## config.mk

```make
export PLATFORM = asap7
export DESIGN_NAME = ram_copy_engine
export DESIGN_NICKNAME = d
export VERILOG_FILES = /design/src/rtl/ram_copy_pkg.sv /design/src/rtl/ram_copy_addr_gen.sv /design/src/rtl/ram_copy_engine.sv
export SDC_FILE = /design/constraint.sdc
export NUM_CORES = 1
export LEC_CHECK = 0
export BUFFER_PORTS_ARGS = -buffer_cell BUFx3_ASAP7_75t_R
export CAP_MARGIN = 0
export CORE_MARGIN = 1.2
export CORE_UTILIZATION = 55
export CORNER = TC
export CTS_CLUSTER_SIZE = 14
export DETAILED_ROUTE_END_ITERATION = 12
export PLACE_DENSITY_LB_ADDON = 0.2
export SLEW_MARGIN = 20
export SYNTH_ARGS = -nofsm -noshare
export SYNTH_HDL_FRONTEND = slang
export SYNTH_SLANG_ARGS = --single-unit
```

## constraint.sdc

```tcl
# times in ps, capacitances in fF
create_clock -name clk -period 345 [get_ports clk]
set_input_delay 0 -clock clk [delete_from_list [all_inputs] [get_ports clk]]
set_output_delay 0 -clock clk [all_outputs]
set_load 10 [all_outputs]
```

## src/rtl/ram_copy_pkg.sv

```systemverilog
// rtl/ram_copy_pkg.sv - shared state encoding and default widths for the RAM copy engine
package ram_copy_pkg;

    localparam int AW_DEF = 8;
    localparam int DW_DEF = 8;

    typedef enum logic [2:0] {
        IDLE,
        RD,
        CAP,
        WR,
        DONE
    } state_t;

endpackage

```

## src/rtl/ram_copy_addr_gen.sv

```systemverilog
// rtl/ram_copy_addr_gen.sv - source/destination pointers and remaining word count for one copy
module ram_copy_addr_gen
    import ram_copy_pkg::*;
#(
    parameter int AW = AW_DEF
) (
    input  logic          clk,
    input  logic          rst,
    input  logic          load,
    input  logic          step,
    input  logic [AW-1:0] src_in,
    input  logic [AW-1:0] dst_in,
    input  logic [AW-1:0] len_in,
    output logic [AW-1:0] src_ptr,
    output logic [AW-1:0] dst_ptr,
    output logic [AW-1:0] src_next,
    output logic          last
);

    logic [AW-1:0] remaining;

    always_ff @(posedge clk) begin
        if (rst) begin
            src_ptr   <= '0;
            dst_ptr   <= '0;
            remaining <= '0;
        end else if (load) begin
            src_ptr   <= src_in;
            dst_ptr   <= dst_in;
            remaining <= len_in;
        end else if (step) begin
            // pointers wrap naturally at 2**AW
            src_ptr   <= src_ptr + AW'(1);
            dst_ptr   <= dst_ptr + AW'(1);
            remaining <= remaining - AW'(1);
        end
    end

    assign src_next = src_ptr + AW'(1);
    assign last     = (remaining == AW'(1));

endmodule

```

## src/rtl/ram_copy_engine.sv

```systemverilog
// rtl/ram_copy_engine.sv - single-port RAM copy engine, 3 cycles per word
// Optional running checksum of copied words enabled by RAM_COPY_CHECKSUM_EN.
module ram_copy_engine
    import ram_copy_pkg::*;
#(
    parameter int AW = AW_DEF,
    parameter int DW = DW_DEF
) (
    input  logic          clk,
    input  logic          rst,
    input  logic          start,
    input  logic [AW-1:0] src_addr,
    input  logic [AW-1:0] dst_addr,
    input  logic [AW-1:0] len,
    output logic          busy,
    output logic          done,
    output logic [AW-1:0] ram_a,
    output logic [DW-1:0] ram_wd,
    output logic          ram_we,
    input  logic [DW-1:0] ram_dout
`ifdef RAM_COPY_CHECKSUM_EN
    ,
    output logic [DW-1:0] checksum
`endif
);

    state_t        state;
    state_t        state_nx;
    logic          load;
    logic          step;
    logic          last;
    logic [AW-1:0] a_nx;
    logic [AW-1:0] src_ptr;
    logic [AW-1:0] dst_ptr;
    logic [AW-1:0] src_next;

    ram_copy_addr_gen #(
        .AW(AW)
    ) u_addr_gen (
        .clk     (clk),
        .rst     (rst),
        .load    (load),
        .step    (step),
        .src_in  (src_addr),
        .dst_in  (dst_addr),
        .len_in  (len),
        .src_ptr (src_ptr),
        .dst_ptr (dst_ptr),
        .src_next(src_next),
        .last    (last)
    );

    // Outputs are registered from the next state, so the address for a
    // state is computed one edge ahead of entering it.
    always_comb begin
        state_nx = state;
        load     = 1'b0;
        step     = 1'b0;
        a_nx     = ram_a;
        case (state)
            IDLE: begin
                if (start) begin
                    load = 1'b1;
                    if (len == '0) begin
                        state_nx = DONE;
                    end else begin
                        state_nx = RD;
                        a_nx     = src_addr;
                    end
                end
            end
            RD: begin
                state_nx = CAP;
            end
            CAP: begin
                state_nx = WR;
                a_nx     = dst_ptr;
            end
            WR: begin
                step = 1'b1;
                if (last) begin
                    state_nx = DONE;
                end else begin
                    state_nx = RD;
                    a_nx     = src_next;
                end
            end
            DONE: begin
                state_nx = IDLE;
            end
            default: begin
                state_nx = IDLE;
            end
        endcase
    end

    always_ff @(posedge clk) begin
        if (rst) begin
            state  <= IDLE;
            busy   <= 1'b0;
            done   <= 1'b0;
            ram_we <= 1'b0;
            ram_a  <= '0;
            ram_wd <= '0;
        end else begin
            state  <= state_nx;
            busy   <= (state_nx == RD) || (state_nx == CAP) || (state_nx == WR);
            done   <= (state_nx == DONE);
            ram_we <= (state_nx == WR);
            ram_a  <= a_nx;
            // ram_wd doubles as the data register written back in WR
            if (state == CAP) begin
                ram_wd <= ram_dout;
            end
        end
    end

`ifdef RAM_COPY_CHECKSUM_EN
    always_ff @(posedge clk) begin
        if (rst || load) begin
            checksum <= '0;
        end else if (state == CAP) begin
            checksum <= checksum + ram_dout;
        end
    end
`endif

endmodule

```

==> flow_summary.toml, run 1 <==
[clock_network]
cts_tree = "built"
htreeDepth = 2
cts_resized = 0
post-cts-setup-buffer-count = 0
numClockSinks = 45
cts_buffer_depth = 2
insertion_delay_ps = 56
clk_pin_slew_worst_paths_ps = 43
numCtsBuffers = 5
root_buffer = "BUFx2"

[global_route]
grt_max_degree = 26
grt_pass1_vias = 2916
grt_pass1_wl_um = 1320
overflow = 0
track_usage = 0.0895

[worst_setup_path]
cp_cell_sequence = "BUFx3, OR3x1, OA21x2, OA211x2, NOR2x1, BUFx2"
critPathSlowestCell = "DFFHQNx1"
path_class = "reg -> reg"
critPathMaxStageDelay_ps = 77
start_kind = "flip-flop"
crit_buf_inv = 2
cp.arrival_ps = 349
crit_family = "simple AND/OR/NAND/NOR gates"
worstPathRequired_ps = 390
worst-path-max-fanout = 15
cp-end-kind = "flip-flop"

[routing]
wl_per_cell_um = 1.76
wl_um = 834
drc_errors = 0
vias = 3158
routed_via_density = 6.66
drtIter0Drc = 67
detail-route-antenna-nets = 0
dr.pass1.iters = 4

[sta]
drv_slew = 0
setup_viol = 0
tns_ps = 0
relSlewSlack = 0.537
layout_setup_ws_ps = 40.5
worst_pin_slew_ps = 148
final_hold_viol_count = 0
fin_crit_sh = 0.883
whs_ps = 1.44
period_needed_ps = 305
rsz0062_at_grt = "false"
finClkSkew_ps = 5.07
timing.fmax_mhz = 3280

[synthesis]
yosys-top-cells-area = "DFFHQNx1 (35%), OA21x2 (7.1%), OA211x2 (6.9%), NAND2x1 (5.2%), NOR2x1 (4.2%)"
synth_cell_types = 29
yosysTopAreaCellShare = 0.352
synth.cell_area_um2 = 37.3
yosys.area.top_type = "DFFHQNx1"
ys.flop_type = "DFFHQNx1"
yosys-top-cells-count = "DFFHQNx1 (45), INVx1 (31), OA21x2 (26), NAND2x1 (22), OA211x2 (22)"
yosysSeqAreaShare = 0.352
ys_seq_elements = 45
yosysMostFrequentCell = "DFFHQNx1"
syn_nets = 332
synth_area_per_cell_um2 = 0.126
syn_inst = 297
synth_warnings = 1
ys_async_sr_fraction = 0

[placed_design]
placed_area_um2 = 41.9
dpl.hpwl_um = 541
pre_cts_slack_ps = 57.8
gp_congestion = 0.507
post-place-cells = 391
port_buffers = 53

[outcome]
status = "finished, final reports clean"

[die]
initial_core_util = 0.584
dieWidth_um = 10.6
fp-row-count = 29
io_pins = 54
core_area_um2 = 63.8
die_area_um2 = 113
die_height_um = 10.6

[power_and_ir_drop]
p_leak_nw = 42.7
fin_total_pwr_mw = 0.456
power_density_nw_per_um2 = 9490
vdd_drop_max_mv = 2.40

[worst_hold_path]
hp-class = "in -> reg"

[cells_and_area]
n_fill_cell = 327
insertedDiodeCount = 0
fin_area_um2 = 48.1
areaGrowthSynthToFinish_pct = 29.0
finish.utilization = 0.753
multi_input_area_um2 = 20.5
final_layout_size_suffix_gt1_frac = 0.524
final_cells = 474
layout.nets = 451
seq_area_um2 = 13.1

[flow_run]
cap_violations = 0
what timing repair did:
action / 4_1_cts / 5_1_grt
endpoints found under the hold margin: 40 / 6
setup endpoints to repair: 0 / 0
hold buffers: 70 / 6
kinds of logic after synthesis:
family | share of synthesized area
AND/OR/NAND/NOR | 0.235
AO/OA/AOI/OAI | 0.270
buffers and inverters | 0.0993
flip-flops | 0.352
XOR/XNOR | 0.0434
registers in the layout, indices dropped and copies added (netlist names):
register              flops
state                     2
ram_a                     8
u_addr_gen.remaining      8
u_addr_gen.src_ptr        8
ram_wd                    8
done                      1
u_addr_gen.dst_ptr        8
ram_we                    1
busy                      1
cells in the final DEF, fill, tap and decap left out:
cell type   n
AND2x2     13
AND3x1     12
AND4x1      7
AO21x1     14
AO221x1     2
AO31x2      1
AO32x1     12
AOI21x1     5
AOI22x1     2
BUFx10      1
BUFx2      81
BUFx3      59
DFFHQNx1   45
INVx1      31
INVx2       1
INVx3       2
NAND2x1    22
NOR2x1     18
NOR3x1      2
OA211x2    22
OA21x2     26
OAI21x1     7
OR2x2       3
OR3x1       8
OR4x1       5
OR5x1       5
XNOR2x1     1
XNOR2x2     5
XOR2x2      4
report_power, final:
group	internal, mW	leakage (nW)	switching, mW
logic	0.0845	31.8	0.0952
registers	0.181	10.1	0.0179
clock network	0.0282	0.725	0.0495
cell type report:
| class | count | area share |
|---|---|---|
| Multi-Input combinational cell | 196 | 0.425 |
| Sequential cell | 45 | 0.273 |
| Timing Repair Buffer | 135 | 0.222 |
| Tap cell | 58 | 0.0352 |
| Inverter | 33 | 0.0309 |
| Clock buffer | 6 | 0.0118 |
| Clock inverter | 1 | 0.00152 |
worst paths after layout:
path,from,to,slack (ps),depth (start not counted)
max,state[0],u_addr_gen.remaining[4],40,6
min,ram_dout[0],ram_wd[0],1,4
max reg2reg,state[0],u_addr_gen.remaining[4],40,6
min reg2reg,ram_a[7],ram_a[7],65,2
tightest hold or removal path, stage by stage:
cell	delay, ps
BUFx2	15
BUFx3	16
BUFx2	17
OA211x2	30
layer usage:
metal / up-vias / routed length (um) / track usage
M6: 0 / 0 / 0
M2: 1659 / 298 / 0.192
M3: 184 / 416 / 0.185
M1: 1275 / - / -
M7: - / 0 / 0
M5: 0 / 43 / 0.0316
M4: 40 / 77 / 0.0251
Power figures use the tool's default switching activity.
==> inputs of run 2 (changes only) <==
--- a/config.mk
+++ b/config.mk
@@ -12,6 +12,7 @@
 export CORNER = TC
 export CTS_CLUSTER_SIZE = 14
 export DETAILED_ROUTE_END_ITERATION = 12
+export MAX_ROUTING_LAYER = M5
 export PLACE_DENSITY_LB_ADDON = 0.2
 export SLEW_MARGIN = 20
 export SYNTH_ARGS = -nofsm -noshare
==> constraint.sdc (replaced) <==
# times in ps, capacitances in fF
create_clock -name clk -period 360 [get_ports clk]
set_input_delay 0 -clock clk [delete_from_list [all_inputs] [get_ports clk]]
set_output_delay 0 -clock clk [all_outputs]
set_load 10 [all_outputs]
==> flow_summary.toml, run 2 (synthesis gave the netlist of run 1 again) <==
[outcome]
status = "finished, final reports clean"

[routing]
wl_per_cell_um = 1.81
drc_errors = 0
wl_um = 872
vias = 3250
routed_via_density = 6.73
drtIter0Drc = 42
dr.pass1.iters = 4
detail-route-antenna-nets = 0

[worst_setup_path]
r2r_slack_ps = 40
cp-startpoint = "state[0]"
cp-end-kind = "flip-flop"
cp.arrival_ps = 372
start_kind = "flip-flop"
worst-path-max-fanout = 14
worstPathRequired_ps = 412
rr_startpoint = "state[0]"
r2r_end = "u_addr_gen.dst_ptr[5]"
r2r_cells = 6
path_class = "reg -> reg"

[sta]
fin_crit_sh = 0.888
setup_viol = 0
tns_ps = 0
period_needed_ps = 320
relSlewSlack = 0.524
worst_pin_slew_ps = 152
rsz0062_at_grt = "false"
finClkSkew_ps = 6.19
final_hold_viol_count = 0
drv_slew = 0
timing.fmax_mhz = 3130

[worst_hold_path]
hold-path-endpoint = "ram_a[0]"
hp-start = "src_addr[0]"
hp-class = "in -> reg"
whs_path_depth = 4

[placed_design]
gp_congestion = 0.551
dpl.hpwl_um = 536
port_buffers = 53

[cells_and_area]
mostFrequentLayoutCells = "BUFx2 (89), BUFx3 (59), DFFHQNx1 (45)"
seq_area_um2 = 13.1
insertedDiodeCount = 0
final_common_cell = "BUFx2"
multi_input_area_um2 = 20.5
n_fill_cell = 337
areaGrowthSynthToFinish_pct = 31.5
final_layout_size_suffix_gt1_frac = 0.534
layout.nets = 459

[global_route]
m3_usage = 0.205
grt_use_m4 = 0.0251
grtUsagem2 = 0.212
overflow = 0
top_usage_layer = "M2"
grt_pass1_vias = 3052
track_usage = 0.126
grt_pass1_wl_um = 1430
grt_max_degree = 28

[flow_run]
cap_violations = 0

[die]
fp-row-count = 29
io_pins = 54
die_area_um2 = 113
dieWidth_um = 10.6
core_area_um2 = 63.8
initial_core_util = 0.584
die_height_um = 10.6

[power_and_ir_drop]
power_density_nw_per_um2 = 9530
fin_total_pwr_mw = 0.467
vdd_drop_max_mv = 2.54
p_leak_nw = 44.3

[clock_network]
clk_pin_slew_worst_paths_ps = 47
numClockSinks = 45
numCtsBuffers = 5
insertion_delay_ps = 59
root_buffer = "BUFx2"
post-cts-setup-buffer-count = 0
cts_buffer_depth = 2
cts_resized = 0
cts_tree = "built"
htreeDepth = 2
==> run 2: worst max-delay path: stages, from the launching register on <==
cell and delay (ps):
DFFHQNx1 94, BUFx3 44, OR3x1 68, OR2x2 40, XNOR2x2 29, AO21x1 18, BUFx2 18
==> run 2: area by class of cell <==
type / count / share of cell area
clock buffer: 6 / 0.0164
clock inverter: 2 / 0.00357
tap: 58 / 0.0345
timing repair buffer: 143 / 0.230
multi-input combinational: 196 / 0.417
inverter: 33 / 0.0303
sequential: 45 / 0.268
==> run 2: stage by stage <==
step | setup slack, ps | utilization | area [um2] | hold WS [ps] | std cells
floorplan | 96.8 | - | 37.3 | -0.904 | 297
global placement | 62.9 | 0.657 | 41.9 | 22.6 | 391
finish | 40.2 | 0.768 | 49.0 | 1.38 | 483
global route | 33.1 | 0.768 | 49.0 | 0.227 | 483
detailed placement | 60.0 | 0.657 | 41.9 | 23.1 | 391
CTS | 43.8 | 0.768 | 49.0 | 1.71 | 483
==> run 2: worst max-delay path by stage <==
stage,endpoint,slack [ps],cells past startpoint
finish,u_addr_gen.dst_ptr[5],40,6
global route,u_addr_gen.dst_ptr[5],33,6
CTS,u_addr_gen.dst_ptr[5],44,6
detailed placement,u_addr_gen.dst_ptr[5],60,5
global placement,u_addr_gen.dst_ptr[5],63,5
floorplan,ram_wd[7],97,7
==> run 2: routing by layer <==
metal / wire, um / part of all wire
M4: 101 / 0.12
M6: 0 / 0
M5: 33 / 0.038
M3: 438 / 0.50
M2: 300 / 0.34
M7: 0 / 0
==> run 2: power by group <==
part	internal [mW]	leakage [nW]	switching (mW)
clock	0.0448	1.26	0.0546
combinational	0.0840	32.9	0.0925
sequential	0.173	10.1	0.0178
total	0.302	44.3	0.165
==> run 2: timing repair <==
item                                    in CTS  in global routing
endpoints found under the setup margin       0                  0
hold endpoints to repair                    44                  0
hold buffers                                84                  0
==> inputs of run 3 (changes only) <==
--- a/config.mk
+++ b/config.mk
@@ -12,6 +12,7 @@
 export CORNER = TC
 export CTS_CLUSTER_SIZE = 14
 export DETAILED_ROUTE_END_ITERATION = 12
+export HOLD_SLACK_MARGIN = 15.0
 export MAX_ROUTING_LAYER = M5
 export PLACE_DENSITY_LB_ADDON = 0.2
 export SLEW_MARGIN = 20
==> flow_summary.toml, run 3 (synthesis gave the netlist of run 1 again) <==
[clock_network]
cts_buffer_depth = 2
numClockSinks = 45
htreeDepth = 2
numCtsBuffers = 5
clk_pin_slew_worst_paths_ps = 48
insertion_delay_ps = 59
cts_tree = "built"
root_buffer = "BUFx2"

[cells_and_area]
insertedDiodeCount = 0
final_cells = 509
mostFrequentLayoutCells = "BUFx2 (115), BUFx3 (59), DFFHQNx1 (45)"
seq_area_um2 = 13.1
final_layout_size_suffix_gt1_frac = 0.561
finish.utilization = 0.797
fin_area_um2 = 50.9
layout.nets = 485
multi_input_area_um2 = 20.5
final_common_cell = "BUFx2"
n_fill_cell = 319
areaGrowthSynthToFinish_pct = 36.6

[sta]
fin_crit_sh = 0.896
period_needed_ps = 323
layout_setup_ws_ps = 37.4
setup_viol = 0
worst_pin_slew_ps = 150
finClkSkew_ps = 6.08
rsz0062_at_grt = "false"
final_hold_viol_count = 0
timing.fmax_mhz = 3100
tns_ps = 0
relSlewSlack = 0.530
drv_slew = 0
whs_ps = 16.5

[outcome]
status = "finished, final reports clean"

[routing]
routed_via_density = 6.71
drc_errors = 0
drtIter0Drc = 37
detail-route-antenna-nets = 0
wl_um = 903
wl_per_cell_um = 1.77
wl_m2_um = 296
wl_m4_um = 111
m3WireLength_um = 460
dr.pass1.iters = 3
vias = 3416

[die]
initial_core_util = 0.584
fp-row-count = 29
io_pins = 54
core_area_um2 = 63.8
dieWidth_um = 10.6
die_height_um = 10.6
die_area_um2 = 113

[placed_design]
gp_congestion = 0.551
post-place-cells = 391
placed_area_um2 = 41.9
pre_cts_slack_ps = 60.0
dpl.hpwl_um = 536
port_buffers = 53

[worst_setup_path]
cp-startpoint = "state[0]"
cp.arrival_ps = 375
start_kind = "flip-flop"
worstPathRequired_ps = 412
path_class = "reg -> reg"
cp-end-kind = "flip-flop"
worst-path-max-fanout = 14
rr_startpoint = "state[0]"

[power_and_ir_drop]
vdd_drop_max_mv = 2.68
fin_total_pwr_mw = 0.474
power_density_nw_per_um2 = 9320
p_leak_nw = 46.5

[global_route]
grt_pass1_wl_um = 1460
grt_pass1_vias = 3172
track_usage = 0.128
overflow = 0
grt_max_degree = 28

[worst_hold_path]
hp-class = "in -> reg"
hp-start = "ram_dout[1]"

[flow_run]
cap_violations = 0
[run 3: where the power goes]
| part | internal [mW] | switching [mW] | leakage (nW) |
|---|---|---|---|
| registers | 0.173 | 0.0179 | 10.1 |
| clock network | 0.0448 | 0.0553 | 1.26 |
| logic | 0.0889 | 0.0943 | 35.2 |
[run 3: final timing paths]
kind / end / slack (ps) / depth (start not counted)
hold / removal: ram_wd[1] / 16 / 5
setup / recovery: u_addr_gen.dst_ptr[5] / 37 / 6
setup reg to reg: u_addr_gen.dst_ptr[5] / 37 / 6
hold reg to reg: ram_a[7] / 64 / 2
[run 3: layout make-up]
type / instances / area share
Inverter: 33 / 0.0292
Clock inverter: 2 / 0.00344
Multi-Input combinational cell: 196 / 0.402
Tap cell: 58 / 0.0332
Sequential cell: 45 / 0.258
Clock buffer: 6 / 0.0158
Timing Repair Buffer: 169 / 0.259
[run 3: per-layer routing]
metal | share of wire | track usage | vias up
M1 | - | - | 1344
M2 | 0.33 | 0.212 | 1759
M3 | 0.51 | 0.212 | 273
M4 | 0.12 | 0.0258 | 40
M5 | 0.039 | 0.0230 | 0
M6 | 0 | - | 0
M7 | 0 | - | -
[run 3: timing repair]
item / 4_1_cts / 5_1_grt
hold buffers: 104 / 6
setup buffers: 0 / 0
endpoints found under the hold margin: 45 / 6
gates resized for setup: 0 / 0
[run 3: worst max-delay path: stages (launching register included)]
cell and delay (ps):
DFFHQNx1 94, BUFx3 44, OR3x1 69, OR2x2 41, XNOR2x2 29, AO21x1 18
BUFx2 18
